<file path="src/rtl/axil_host_master.sv">
// AXI4-Lite single-outstanding master: turns one register command into one
// AXI-Lite write (AW+W concurrently, then B) or read (AR, then R) and returns a response.
module axil_host_master #(
    parameter int ADDR_W  = 32,
    parameter int TIMEOUT = 1024
) (
    input  logic              M_AXI_ACLK,
    input  logic              M_AXI_ARESETN,
    input  logic              cmd_valid,
    output logic              cmd_ready,
    input  logic              cmd_write,
    input  logic [ADDR_W-1:0] cmd_addr,
    input  logic [31:0]       cmd_wdata,
    input  logic [3:0]        cmd_wstrb,
    output logic              rsp_valid,
    input  logic              rsp_ready,
    output logic [31:0]       rsp_rdata,
    output logic [1:0]        rsp_resp,
    output logic              rsp_write,
    output logic              timeout_flag,
    output logic [ADDR_W-1:0] M_AXI_AWADDR,
    output logic              M_AXI_AWVALID,
    input  logic              M_AXI_AWREADY,
    output logic [31:0]       M_AXI_WDATA,
    output logic [3:0]        M_AXI_WSTRB,
    output logic              M_AXI_WVALID,
    input  logic              M_AXI_WREADY,
    input  logic [1:0]        M_AXI_BRESP,
    input  logic              M_AXI_BVALID,
    output logic              M_AXI_BREADY,
    output logic [ADDR_W-1:0] M_AXI_ARADDR,
    output logic              M_AXI_ARVALID,
    input  logic              M_AXI_ARREADY,
    input  logic [31:0]       M_AXI_RDATA,
    input  logic [1:0]        M_AXI_RRESP,
    input  logic              M_AXI_RVALID,
    output logic              M_AXI_RREADY
);
    localparam int               CNT_W   = (TIMEOUT > 0) ? $clog2(TIMEOUT + 1) : 1;
    localparam logic [CNT_W-1:0] CNT_MAX = CNT_W'(TIMEOUT);

    typedef enum logic [2:0] {
        S_IDLE, S_WADDR_DATA, S_WRESP, S_RADDR, S_RDATA, S_RSP
    } state_t;

    state_t            r_state, w_state_nxt;
    logic              r_cmd_ready, r_aw_done, r_w_done;
    logic              r_awvalid, r_wvalid, r_arvalid;
    logic [ADDR_W-1:0] r_awaddr, r_araddr;
    logic [31:0]       r_wdata, r_rsp_rdata;
    logic [3:0]        r_wstrb;
    logic              r_rsp_valid, r_rsp_write, r_timeout;
    logic [1:0]        r_rsp_resp;
    logic [CNT_W-1:0]  r_cnt;

    logic w_accept, w_aw_hs, w_w_hs, w_ar_hs, w_b_hs, w_r_hs, w_busy;

    // r_cmd_ready is only ever high in IDLE, so it doubles as the accept qualifier
    assign w_accept = r_cmd_ready & cmd_valid;
    assign w_aw_hs  = r_awvalid & M_AXI_AWREADY;
    assign w_w_hs   = r_wvalid & M_AXI_WREADY;
    assign w_ar_hs  = r_arvalid & M_AXI_ARREADY;
    assign w_b_hs   = (r_state == S_WRESP) & M_AXI_BVALID;
    assign w_r_hs   = (r_state == S_RDATA) & M_AXI_RVALID;
    assign w_busy   = (r_state == S_WADDR_DATA) | (r_state == S_WRESP) |
                      (r_state == S_RADDR) | (r_state == S_RDATA);

    always_comb begin
        w_state_nxt = r_state;
        unique case (r_state)
            S_IDLE:       if (w_accept) w_state_nxt = cmd_write ? S_WADDR_DATA : S_RADDR;
            S_WADDR_DATA: if ((r_aw_done | w_aw_hs) & (r_w_done | w_w_hs)) w_state_nxt = S_WRESP;
            S_WRESP:      if (M_AXI_BVALID) w_state_nxt = S_RSP;
            S_RADDR:      if (w_ar_hs) w_state_nxt = S_RDATA;
            S_RDATA:      if (M_AXI_RVALID) w_state_nxt = S_RSP;
            S_RSP:        if (rsp_ready) w_state_nxt = S_IDLE;
            default:      w_state_nxt = S_IDLE;
        endcase
    end

    always_ff @(posedge M_AXI_ACLK or negedge M_AXI_ARESETN) begin
        if (!M_AXI_ARESETN) begin
            r_state     <= S_IDLE;
            r_cmd_ready <= 1'b0;
        end else begin
            r_state     <= w_state_nxt;
            r_cmd_ready <= (w_state_nxt == S_IDLE);
        end
    end

    // Request channels: VALIDs rise on accept and fall only after their own handshake
    always_ff @(posedge M_AXI_ACLK or negedge M_AXI_ARESETN) begin
        if (!M_AXI_ARESETN) begin
            r_awaddr  <= '0;
            r_araddr  <= '0;
            r_wdata   <= '0;
            r_wstrb   <= '0;
            r_awvalid <= 1'b0;
            r_wvalid  <= 1'b0;
            r_arvalid <= 1'b0;
            r_aw_done <= 1'b0;
            r_w_done  <= 1'b0;
        end else begin
            if (w_accept) begin
                r_aw_done <= 1'b0;
                r_w_done  <= 1'b0;
                if (cmd_write) begin
                    r_awaddr  <= cmd_addr;
                    r_wdata   <= cmd_wdata;
                    r_wstrb   <= cmd_wstrb;
                    r_awvalid <= 1'b1;
                    r_wvalid  <= 1'b1;
                end else begin
                    r_araddr  <= cmd_addr;
                    r_arvalid <= 1'b1;
                end
            end
            if (w_aw_hs) begin
                r_awvalid <= 1'b0;
                r_aw_done <= 1'b1;
            end
            if (w_w_hs) begin
                r_wvalid <= 1'b0;
                r_w_done <= 1'b1;
            end
            if (w_ar_hs) r_arvalid <= 1'b0;
        end
    end

    always_ff @(posedge M_AXI_ACLK or negedge M_AXI_ARESETN) begin
        if (!M_AXI_ARESETN) begin
            r_rsp_valid <= 1'b0;
            r_rsp_rdata <= '0;
            r_rsp_resp  <= '0;
            r_rsp_write <= 1'b0;
        end else begin
            if (w_b_hs) begin
                r_rsp_valid <= 1'b1;
                r_rsp_rdata <= '0;
                r_rsp_resp  <= M_AXI_BRESP;
                r_rsp_write <= 1'b1;
            end else if (w_r_hs) begin
                r_rsp_valid <= 1'b1;
                r_rsp_rdata <= M_AXI_RDATA;
                r_rsp_resp  <= M_AXI_RRESP;
                r_rsp_write <= 1'b0;
            end else if ((r_state == S_RSP) && rsp_ready) begin
                r_rsp_valid <= 1'b0;
            end
        end
    end

    // Watchdog only flags; the AXI transaction always runs to completion
    always_ff @(posedge M_AXI_ACLK or negedge M_AXI_ARESETN) begin
        if (!M_AXI_ARESETN) begin
            r_cnt     <= '0;
            r_timeout <= 1'b0;
        end else if (w_accept) begin
            r_cnt     <= '0;
            r_timeout <= 1'b0;
        end else if (w_busy && (TIMEOUT != 0) && (r_cnt != CNT_MAX)) begin
            r_cnt <= r_cnt + CNT_W'(1);
            if ((r_cnt + CNT_W'(1)) == CNT_MAX) r_timeout <= 1'b1;
        end
    end

    assign cmd_ready     = r_cmd_ready;
    assign rsp_valid     = r_rsp_valid;
    assign rsp_rdata     = r_rsp_rdata;
    assign rsp_resp      = r_rsp_resp;
    assign rsp_write     = r_rsp_write;
    assign timeout_flag  = r_timeout;
    assign M_AXI_AWADDR  = r_awaddr;
    assign M_AXI_AWVALID = r_awvalid;
    assign M_AXI_WDATA   = r_wdata;
    assign M_AXI_WSTRB   = r_wstrb;
    assign M_AXI_WVALID  = r_wvalid;
    assign M_AXI_BREADY  = (r_state == S_WRESP);
    assign M_AXI_ARADDR  = r_araddr;
    assign M_AXI_ARVALID = r_arvalid;
    assign M_AXI_RREADY  = (r_state == S_RDATA);
endmodule

</file>
<file path="config.mk">
export PLATFORM = asap7
export DESIGN_NAME = axil_host_master
export DESIGN_NICKNAME = d
export VERILOG_FILES = /design/src/rtl/axil_host_master.sv
export SDC_FILE = /design/constraint.sdc
export NUM_CORES = 1
export LEC_CHECK = 0
export BUFFER_PORTS_ARGS = -buffer_cell BUFx2_ASAP7_75t_R
export CAP_MARGIN = 20
export CORE_MARGIN = 1
export CORE_UTILIZATION = 47
export CORNER = TC
export DETAILED_ROUTE_END_ITERATION = 6
export PLACE_DENSITY = 0.9
export REMOVE_ABC_BUFFERS = 1
export SKIP_CTS_REPAIR_TIMING = 1
export SLEW_MARGIN = 20
export SYNTH_ARGS = -nofsm -noshare
export SYNTH_HDL_FRONTEND = slang
export SYNTH_SLANG_ARGS = --single-unit
</file>
<file path="constraint.sdc">
# times in ps, capacitances in fF
create_clock -name M_AXI_ACLK -period 270 [get_ports M_AXI_ACLK]
set_input_delay 27 -clock M_AXI_ACLK [delete_from_list [all_inputs] [get_ports M_AXI_ACLK]]
set_output_delay 27 -clock M_AXI_ACLK [all_outputs]
set_load 2 [all_outputs]
</file>
-- Word-level counts from Yosys, hierarchy flattened
Cells that the tools add are included.
- register bits after elaboration: 157
- bits of input ports: 114
- output and inout bits: 143
- add/sub/neg operators: 1
- equality and inequality tests: 8
- muxes and demuxes: 32
- bitwise gates (word level): 13
- reduce and logical (&&, ||, !) cells: 19
- operators with widths (kind ; count):
    $mux 32 ; 2
    $mux 11 ; 2
    $mux 1 ; 18
    $mux 3 ; 6
    $pmux 3 s6 ; 1
    $reduce_bool 2->1 ; 8
    $reduce_and 2->1 ; 6
    $add 11x1->11 const B ; 1
    $eq 11x11->1 const B ; 1
    $ne 11x11->1 const B ; 1
    $and 1x1->1 ; 7
    $eq 3x2->1 const B ; 2
    $eq 3x3->1 const B ; 2
    $logic_not 3->1 ; 2
    $mux 2 ; 3
    $or 1x1->1 ; 5
    $eq 3x1->1 const B ; 1
    $reduce_bool 3->1 ; 1
    $logic_and 1x1->1 ; 2
    $ne 2x1->1 const B ; 1
    $not 1->1 ; 1

-- Longest topological paths before layout
Gate-level depths: netlist of the first run.
- word-level depth: 7
- gate-level depth with buffers: 8
- mapped depth without buffers: 5

-- Least setup slack after synthesis of the first run
Ideal clock, no wire load.
- path kind: reg-to-reg
- start: register r_state[1]
- end: register r_cnt[4]
- library setup time: 18.8 ps
- arrival: 264.0 ps
- data required time: 251.2 ps
- slack: -12.8 ps
- stages on the path, launching flop included: 7
- path buffers: 1
- path through: DFFASRHQNx1 BUFx6f NAND2x1 XNOR2x2 OR5x1 XOR2x2 AND2x2
- word-level cells in the longest chain between the ends: 6
- RTL lines (item ; line ; source):
    start: declaration ; 46 ; state_t r_state, w_state_nxt;
    start signal: assignment ; 86 ; r_state <= w_state_nxt;
    $eq 3x1->1 / $eq 3x2->1 (equally long branches) ; 65 ; assign w_busy = (r_state == S_WADDR_DATA) | (r_state == S_WRESP) |
    $or 1x1->1 (2 in a row) ; 65 ;
    $or 1x1->1 * ; 66 ; (r_state == S_RADDR) | (r_state == S_RDATA);
    $logic_and 1x1->1 * ; 161 ; end else if (w_busy && (TIMEOUT != 0) && (r_cnt != CNT_MAX)) begin
    $reduce_bool 2->1 (no line) * ; - ;
    end signal: assignment ; 162 ; r_cnt <= r_cnt + CNT_W'(1);
    end: declaration ; 54 ; logic [CNT_W-1:0] r_cnt;
Every way passes the cells marked *; elsewhere a longest branch is shown, timed or not.
A chain may end at the register's enable or synchronous reset.

-- Worst setup path in the final report of the first run
Same ends and word-level chain as after synthesis.

==> metrics.txt, run 1 <==
filler cell count=887; Initial DRT Pass Iterations=4; Max Root-Sink Buffers=2; Int Pwr=2.21 mW; GPL Wtd Cong=0.562; synth warn=1; post-DP HPWL=1780 um; crit path capture type=register; Worst Setup Path Type=register to register; part of the Yosys area used for sequential elements=57.9%; status=complete, but fails checks; full die area=282 sq um; slowest stage cell on the critical path=DFFASRHQNx1; H-tree levels=4; Max-cap violations=0; diodes inserted=0; Clock Pin Slew Worst Setup and Hold Paths=18 ps; pwr dens=22,100 mW/mm^2; total number of vias=9,483; Tot Pwr=3.44 mW; final hold vios=2; WL per Instance=1.94 um; Synth Area per Inst=0.146 sq um; initial core utilization=47.8%; final setup vio count=1; clock skew=6.24 ps; total wire length=2910 um; worst slew pin tran=158 ps; worst setup margin=-0.900 ps; Yosys top cell by area=DFFASRHQNx1; row count=54; hold slack=-18.5 ps; minimum clock period after layout=271 ps; Fmax=3.69 GHz; kind of cell adding the most delay to the critical path=simple AND/OR/NAND/NOR gates; clock sink total=157; I/O pins=257; core area=215 sq um; Synth cell types=31; failing checks=hold timing, setup timing; critical path startpoint category=register; global-route wire length before repair=3660 um; post-route setup TNS=-0.900 ps; gr usage total=10.1%; P_sw=1.23 mW; IO Port Bufs=256; Nets=1,492; CTS tree=built; flops & latches, synth=157; clock latency on the worst-skew pair=84 ps; share of cells above drive strength 1=52.1%; worst hold path type=primary input to register; slowest stage delay, CP=67 ps; Synth area leaders=DFFASRHQNx1 (58%), AO21x1 (8.9%), INVx1 (6.4%), AND2x2 (6.1%), OA211x2 (3.9%); Avg Vias per Cell=6.33; Area Growth Syn to Fin=51.3%; ANT nets after route=0; Max FO, Critical Path=3; largest net degree at the start of global routing=51; final period utilization=100%; Mapped Cells=702; RSZ-0062 raised after global routing=true; critical path buffer and inverter count=0; Clk pwr share=16.9%; gr ovfl total=0; vias in the first global route=7,384; max-slew violations=0; Reg power frac=35.4%; chip height=16.8 um; Rel. slew slack=50.5%; residual DRC count=0; Root Buffer=BUFx4; Worst EP required=333 ps; Cell Chain, Critical Path=NAND2x1 -> XNOR2x2 -> OR5x1 -> XOR2x2 -> AND2x2; combinational power share=47.7%; WP data arrival=334 ps; switch share=35.8%; post-synth top area share=57.9%; Die Wd=16.8 um; VDD IR-drop max=7.51 mV; Iteration-0 DRC Markers=209; P_leak=113 nW; Post-Syn Area=103 sq um; total CTS buffers=17
==> stage by stage <==
stage	area (sq um)	std cells	setup slack, ps	utilization [%]
finish	155	1498	-0.900	72.3
global route	155	1498	-5.48	72.3
CTS	136	1241	-32.4	63.4
detailed placement	131	1210	3.90	61.1
global placement	131	1210	8.39	61.1
floorplan	107	821	-140	-
==> flip-flops by register name, indices dropped and copies added, names as in the netlist <==
name	count
M_AXI_WDATA	32
rsp_rdata	32
timeout_flag	1
rsp_write	1
M_AXI_AWADDR	32
M_AXI_WSTRB	4
r_state	3
M_AXI_WVALID	1
rsp_valid	1
rsp_resp	2
r_w_done	1
M_AXI_ARVALID	1
r_aw_done	1
cmd_ready	1
M_AXI_AWVALID	1
r_cnt	11
M_AXI_ARADDR	32
==> Yosys cell counts, drive strengths merged <==
master and number:
OAI22 2, AOI21 1, NAND3 1, AOI211 1, OA211 34, NAND2 16
AND4 5, OA22 1, AND2 73, OA21 8, AND3 12, OR2 33
DFFASRHQN 157, OR4 7, NOR2 37, TIEHI 1, AO221 3, AND5 1
INV 151, BUF 37, XOR2 2, OR3 4, XNOR2 2, OR5 2
AO21 104, OAI21 7
==> kinds of logic after synthesis <==
family | share of synthesized area (%)
simple gates | 16.6
xor+xnor | 0.639
buf+inv | 9.30
flops | 57.9
other cells | 0.0426
compound gates | 15.4
==> placed cells by master, fill, tap and decap left out, drive strengths merged <==
cell type,Yosys,final
INV,151,162
OR5,2,2
AND3,12,12
NAND2,16,16
NAND3,1,1
XNOR2,2,2
OA211,34,34
NOR2,37,37
AOI211,1,1
AND5,1,1
AO221,3,3
OAI22,2,2
DFFASRHQN,157,157
AO21,104,104
OA21,8,8
OR2,33,33
CKINVDC,0,1
OA22,1,1
AND4,5,5
OAI21,7,7
AOI21,1,1
OR3,4,4
OR4,7,7
AND2,73,73
BUF,37,557
TIEHI,1,157
XOR2,2,2
==> power groups by stage <==
stage	Sequential [mW]	Clock, mW	Combinational [mW]
6_report	1.22	0.582	1.64
5_1_grt	1.23	0.606	1.71
4_1_cts	1.21	0.586	1.47
3_5_place_dp	1.23	0	1.46
3_3_place_gp	1.22	0	1.44
2_1_floorplan	1.23	0	0.941
==> metal layers <==
| metal | up-vias | routed length [um] | GRT usage, % |
|---|---|---|---|
| M7 | - | 0 | 0 |
| M1 | 3375 | - | - |
| M5 | 0 | 107 | 2.90 |
| M2 | 4993 | 857 | 22.5 |
| M4 | 139 | 461 | 5.52 |
| M3 | 976 | 1490 | 19.0 |
| M6 | 0 | 0 | 0 |
==> worst paths after layout <==
check / startpoint / endpoint / slack, ps / depth (start not counted)
max in group asynchronous: M_AXI_ARESETN / r_aw_done / 193 / 4
setup / recovery: r_state[1] / r_cnt[4] / -0.9 / 5
setup reg to reg: r_state[1] / r_cnt[4] / -0.9 / 5
hold / removal: M_AXI_RRESP[0] / rsp_resp[0] / -19 / 3
hold reg to reg: rsp_write / rsp_write / 58 / 1
min in group asynchronous: M_AXI_ARESETN / timeout_flag / 4 / 4
==> layout make-up <==
cell class | instances | area (sq um) | share of cell area (%)
Clock buffer | 19 | 3.65 | 2.35
Clock inverter | 12 | 1.28 | 0.825
Inverter | 151 | 6.68 | 4.30
Multi-Input combinational cell | 356 | 33.7 | 21.7
Sequential cell | 157 | 59.5 | 38.3
Tap cell | 108 | 3.15 | 2.03
Tie cell | 157 | 6.87 | 4.42
Timing Repair Buffer | 538 | 40.6 | 26.1
==> worst min-delay path: cells and delay by family <==
kind                   cells  cell delay (ps)
buffers and inverters      1               15
AO/OA/AOI/OAI              2               38
(Power assumes the default switching activity.)
==> run 2, diff against run 1 <==
CORE_ASPECT_RATIO = 0.8   (was not set)
==> run 2 against run 1 <==
  * The run still ends with hold timing, setup timing unresolved
  * Via count down 0.60%
  * Clock power up 4.6%
  * Non-clock buffer count down 1
  * Final area up 0.62%
  * Combinational power about the same
  * Sequential power about the same
  * Register-to-register slack worse by 5 ps
  * Global-route usage up 0.42 points
  * Core utilization up 0.95 points
  * Final cell count down 0.87%
==> metrics.txt, run 2 (same netlist as run 1, synthesis figures left out) <==
clock latency on the worst-skew pair=84 ps; chip height=15.2 um; Avg Vias per Cell=6.35; Die Wd=18.5 um; final hold vios=5; Iteration-0 DRC Markers=291; Fmax=3.63 GHz; VDD IR-drop max=13.2 mV; clock skew=5.36 ps; Max-cap violations=0; post-DP HPWL=1840 um; final setup vio count=4; Rel. slew slack=58.1%; critical path buffer and inverter count=1; gr usage total=10.5%; Worst Setup Path Type=register to register; minimum clock period after layout=276 ps; clock sink total=157; P_leak=114 nW; Nets=1,491; CTS tree=built; slowest stage cell on the critical path=DFFASRHQNx1; design area=156 sq um; I/O pins=257; worst slew pin tran=134 ps; total wire length=2980 um; post-route setup TNS=-9.08 ps; final period utilization=102%; Root Buffer=BUFx4; Clock Pin Slew Worst Setup and Hold Paths=17 ps; Worst EP required=335 ps; WL M3=1510 um; WL per Instance=2.00 um; pwr dens=22,300 mW/mm^2; slowest stage delay, CP=69 ps; crit path capture type=register; worst setup margin=-5.71 ps; most frequent cells in the layout=BUFx2 (501), DFFASRHQNx1 (157), TIEHIx1 (157), INVx1 (149), AO21x1 (104); total number of vias=9,426; WP data arrival=340 ps; core area=213 sq um; worst hold path type=primary input to register; hold slack=-16.8 ps; row count=48; ANT nets after route=0; full die area=282 sq um; RSZ-0062 raised after global routing=true; M4 routed WL=472 um; largest net degree at the start of global routing=62; placed cell area=131 sq um; Cell Chain, Critical Path=NAND2x1 -> XNOR2x2 -> BUFx6f -> OR5x1 -> XNOR2x1 -> AND2x4; status=complete, but fails checks; gr ovfl total=0; failing checks=hold timing, setup timing; share of cells above drive strength 1=52.2%; total CTS buffers=17; global-route wire length before repair=3810 um; Max Root-Sink Buffers=2; vias in the first global route=7,510; WL M2=886 um; initial core utilization=48.1%; filler cell count=815; H-tree levels=4; IO Port Bufs=256; diodes inserted=0; Max FO, Critical Path=7; critical path startpoint category=register; most common cell after layout, fill and taps aside=BUFx2; max-slew violations=0; residual DRC count=0; kind of cell adding the most delay to the critical path=simple AND/OR/NAND/NOR gates; Area Growth Syn to Fin=52.2%; GPL Wtd Cong=0.566; Initial DRT Pass Iterations=4
==> run 2: worst min-delay path, delay by kind of cell <==
family,cells,cell delay (ps)
AOI/OAI and AO/OA,2,40
buffers and inverters,1,15
==> run 2: layout make-up <==
type	count	area, sq um	share of cell area, %
Tie cell	157	6.87	4.39
Sequential cell	157	59.5	38.1
Clock buffer	19	3.75	2.40
Tap cell	96	2.80	1.79
Timing Repair Buffer	537	40.7	26.0
Multi-Input combinational cell	356	33.8	21.6
Clock inverter	12	2.29	1.46
Inverter	151	6.66	4.26
==> run 2: worst paths after layout <==
check	startpoint	end	slack, ps	cells past startpoint
setup / recovery	r_state[1]	r_cnt[10]	-6	6
hold / removal	M_AXI_RRESP[0]	rsp_resp[0]	-17	3
setup reg to reg	r_state[1]	r_cnt[10]	-6	6
hold reg to reg	rsp_write	rsp_write	58	1
max in group asynchronous	M_AXI_ARESETN	M_AXI_AWADDR[9]	204	4
min in group asynchronous	M_AXI_ARESETN	M_AXI_WDATA[26]	4	4
==> run 2: routing by layer <==
metal	vias up	global-route usage (%)	part of all wire (%)
M6	0	0	0
M5	0	2.58	3.5
M1	3373	-	-
M4	132	6.18	16
M7	-	0	0
M2	4968	23.8	30
M3	953	19.4	51
==> run 2: power breakdown <==
part           switching, mW  internal, mW
Combinational          0.819         0.835
Sequential             0.145          1.08
Clock                  0.295         0.314
==> run 2: through the flow <==
stage | power (mW) | worst slack, ps | utilization, % | cells
after floorplan | 2.17 | -140 | - | 821
after global placement | 2.68 | 12.4 | 61.6 | 1201
after detailed placement | 2.71 | 6.59 | 61.6 | 1201
after CTS | 3.31 | -31.7 | 64.4 | 1232
after global routing | 3.59 | -11.8 | 73.3 | 1485
final | 3.48 | -5.71 | 73.3 | 1485
==> run 3, diff against run 2 <==
ABC_AREA = 1   (was not set)
CORE_UTILIZATION = 48   (was 47)
PLACE_DENSITY = 0.91   (was 0.9)
TNS_END_PERCENT = 50   (was not set)
==> run 3 against run 2 <==
  * First-iteration DRC count decreased by 8.9%
  * Critical path type is now register to output port
  * Final area increased by 2.6%
  * Register-to-register slack improved by 9 ps
  * Non-clock buffer count rose by 11
  * Core utilization rose by 1.4 points
  * Global-route usage decreased by 0.30 points
  * Sequential cell count did not move
  * Die area rose by 1.1%
  * Highest routed layer unchanged
  * Clock power fell by 0.7%
  * The flow finishes with violations (hold timing)
  * Clock-buffer cell count increased by 1
==> metrics.txt, run 3 <==
WL per Instance=2.01 um; post-synth top area share=56.0%; gr usage total=10.2%; final period utilization=99.1%; total number of vias=9,518; chip height=15.3 um; diodes inserted=0; Post-Syn Area=106 sq um; filler cell count=815; worst setup margin=2.44 ps; Area Growth Syn to Fin=51.0%; global-route wire length before repair=3720 um; Synth cell types=28; area of the multi-input gates=36.6 sq um; kind of cell adding the most delay to the critical path=flip-flops; largest net degree at the start of global routing=45; Post-synth ARST share=100%; Worst EP required=243 ps; Yosys top cell by area=DFFASRHQNx1; Fmax=3.74 GHz; H-tree levels=4; Mapped Cells=726; part of the Yosys area used for sequential elements=56.0%; vias in the first global route=7,371; ANT nets after route=0; hold depth=2; minimum clock period after layout=268 ps; Root Buffer=BUFx4; M4 routed WL=475 um; Initial DRT Pass Iterations=4; most frequent cells in the layout=BUFx2 (511), INVx1 (164), DFFASRHQNx1 (157), TIEHIx1 (157), AO21x1 (107); full die area=285 sq um; row count=48; failing checks=hold timing; RSZ-0062 raised after global routing=true; post-route setup TNS=0 ps; top cells by count, synth=INVx1 (165), DFFASRHQNx1 (157), AO21x1 (107); Synth Area per Inst=0.146 sq um; share of cells above drive strength 1=45.2%; CTS tree=built; Rel. slew slack=61.7%; Max Root-Sink Buffers=2; Nets=1,527; gr ovfl total=0; synth warn=1; final setup vio count=0; final hold vios=39; total CTS buffers=17; Worst Setup Path Type=register to output port; most numerous cell in the Yosys netlist=INVx1; Die Wd=18.6 um; slowest stage cell on the critical path=DFFASRHQNx1; Primary FF master, synth=DFFASRHQNx1; critical path buffer and inverter count=1; pwr dens=23,200 mW/mm^2; VDD IR-drop max=13.6 mV; WL M3=1580 um; clock skew=5.16 ps; max-slew violations=0; core area=215 sq um; critical path depth in cells=3; WL M2=893 um; Cell Chain, Critical Path=NAND2x2 -> NOR2x2 -> BUFx6f; residual DRC count=0; most common cell after layout, fill and taps aside=BUFx2; worst slew pin tran=123 ps; flops & latches, synth=157; worst hold path type=primary input to register; slowest stage delay, CP=82 ps; I/O pins=257; hold slack=-33.5 ps; status=complete, but fails checks; total wire length=3060 um; Avg Vias per Cell=6.25; Clock Pin Slew Worst Setup and Hold Paths=17 ps; crit path capture type=output port; post-DP HPWL=1830 um; WP data arrival=241 ps; Synth area leaders=DFFASRHQNx1 (56%), AO21x1 (8.8%), NOR2x1 (7.2%), INVx1 (6.8%), AO22x2 (4.1%); setup slack after placement=1.91 ps; Max FO, Critical Path=3; Worst R2R Path Depth=7; P_leak=113 nW; Max-cap violations=0; IO Port Bufs=256; critical path startpoint category=register; clock latency on the worst-skew pair=84 ps; GPL Wtd Cong=0.559; sequential cell area=59.5 sq um; clock sink total=157; initial core utilization=49.4%; Iteration-0 DRC Markers=265
-- run 3: cell types whose count changed in the layout (fill, tap and decap cells not counted), moves of 29 or more --
cell,change
OA211x2,-34
AND3x1,+29
AO22x2,+30
OR2x2,-32
AND2x2,-65
NOR2x1,+52
-- run 3: cell type report --
cell class	instances	area share, %
Sequential cell	157	37.1
Tap cell	96	1.75
Multi-Input combinational cell	362	22.8
Tie cell	157	4.28
Clock inverter	12	1.30
Inverter	170	4.74
Timing Repair Buffer	548	25.7
Clock buffer	20	2.32
-- run 3: final timing paths --
kind                                from  slack (ps)          endpoint
setup / recovery              r_state[1]           2      M_AXI_RREADY
hold / removal              cmd_addr[31]         -33  M_AXI_AWADDR[31]
setup reg to reg              r_state[1]           3          r_cnt[6]
hold reg to reg             timeout_flag          58      timeout_flag
max in group asynchronous  M_AXI_ARESETN         206          r_cnt[5]
min in group asynchronous  M_AXI_ARESETN           5      M_AXI_WVALID
-- run 3: worst reg2reg max path, stage delays in order, from the launching register on --
cell and delay, ps:
DFFASRHQNx1 82, NAND2x2 32, XOR2x2 40, INVx2 12
OAI21x1 26, NAND2x2 25, NAND2x1 14, NAND2x1 13
-- run 3: metrics by stage --
step                      hold slack, ps  instances  utilization [%]  instance area [sq um]  total power [mW]
after floorplan                     5.84        846                -                    110              2.32
after global placement              44.8       1226             62.6                    134              2.83
after detailed placement            45.4       1226             62.6                    134              2.86
after CTS                          -45.5       1258             65.3                    140              3.45
after global routing               -37.7       1522             74.7                    160              3.83
final                              -33.5       1522             74.7                    160              3.72
-- run 3: cells by family (layout without fill, tap and decap cells) --
family | after synthesis | in the layout | synth area share (%)
simple gates | 190 | 190 | 17.1
buf+inv | 206 | 750 | 9.95
xor+xnor | 2 | 2 | 0.302
compound gates | 170 | 170 | 16.6
other cells | 1 | 157 | 0.0412
flops | 157 | 157 | 56.0
-- run 3: metal layers --
| layer | up-vias | global-route usage [%] | part of all wire (%) |
|---|---|---|---|
| M1 | 3466 | - | - |
| M5 | 0 | 2.48 | 3.8 |
| M7 | - | 0 | 0 |
| M2 | 4943 | 23.7 | 29 |
| M3 | 954 | 19.3 | 51 |
| M4 | 155 | 4.83 | 16 |
| M6 | 0 | 0 | 0 |
-- run 3: power breakdown --
part	leakage, nW	internal, mW	switching [mW]
Combinational	79.4	0.879	0.937
Clock	7.02	0.309	0.296
Sequential	26.1	1.11	0.189
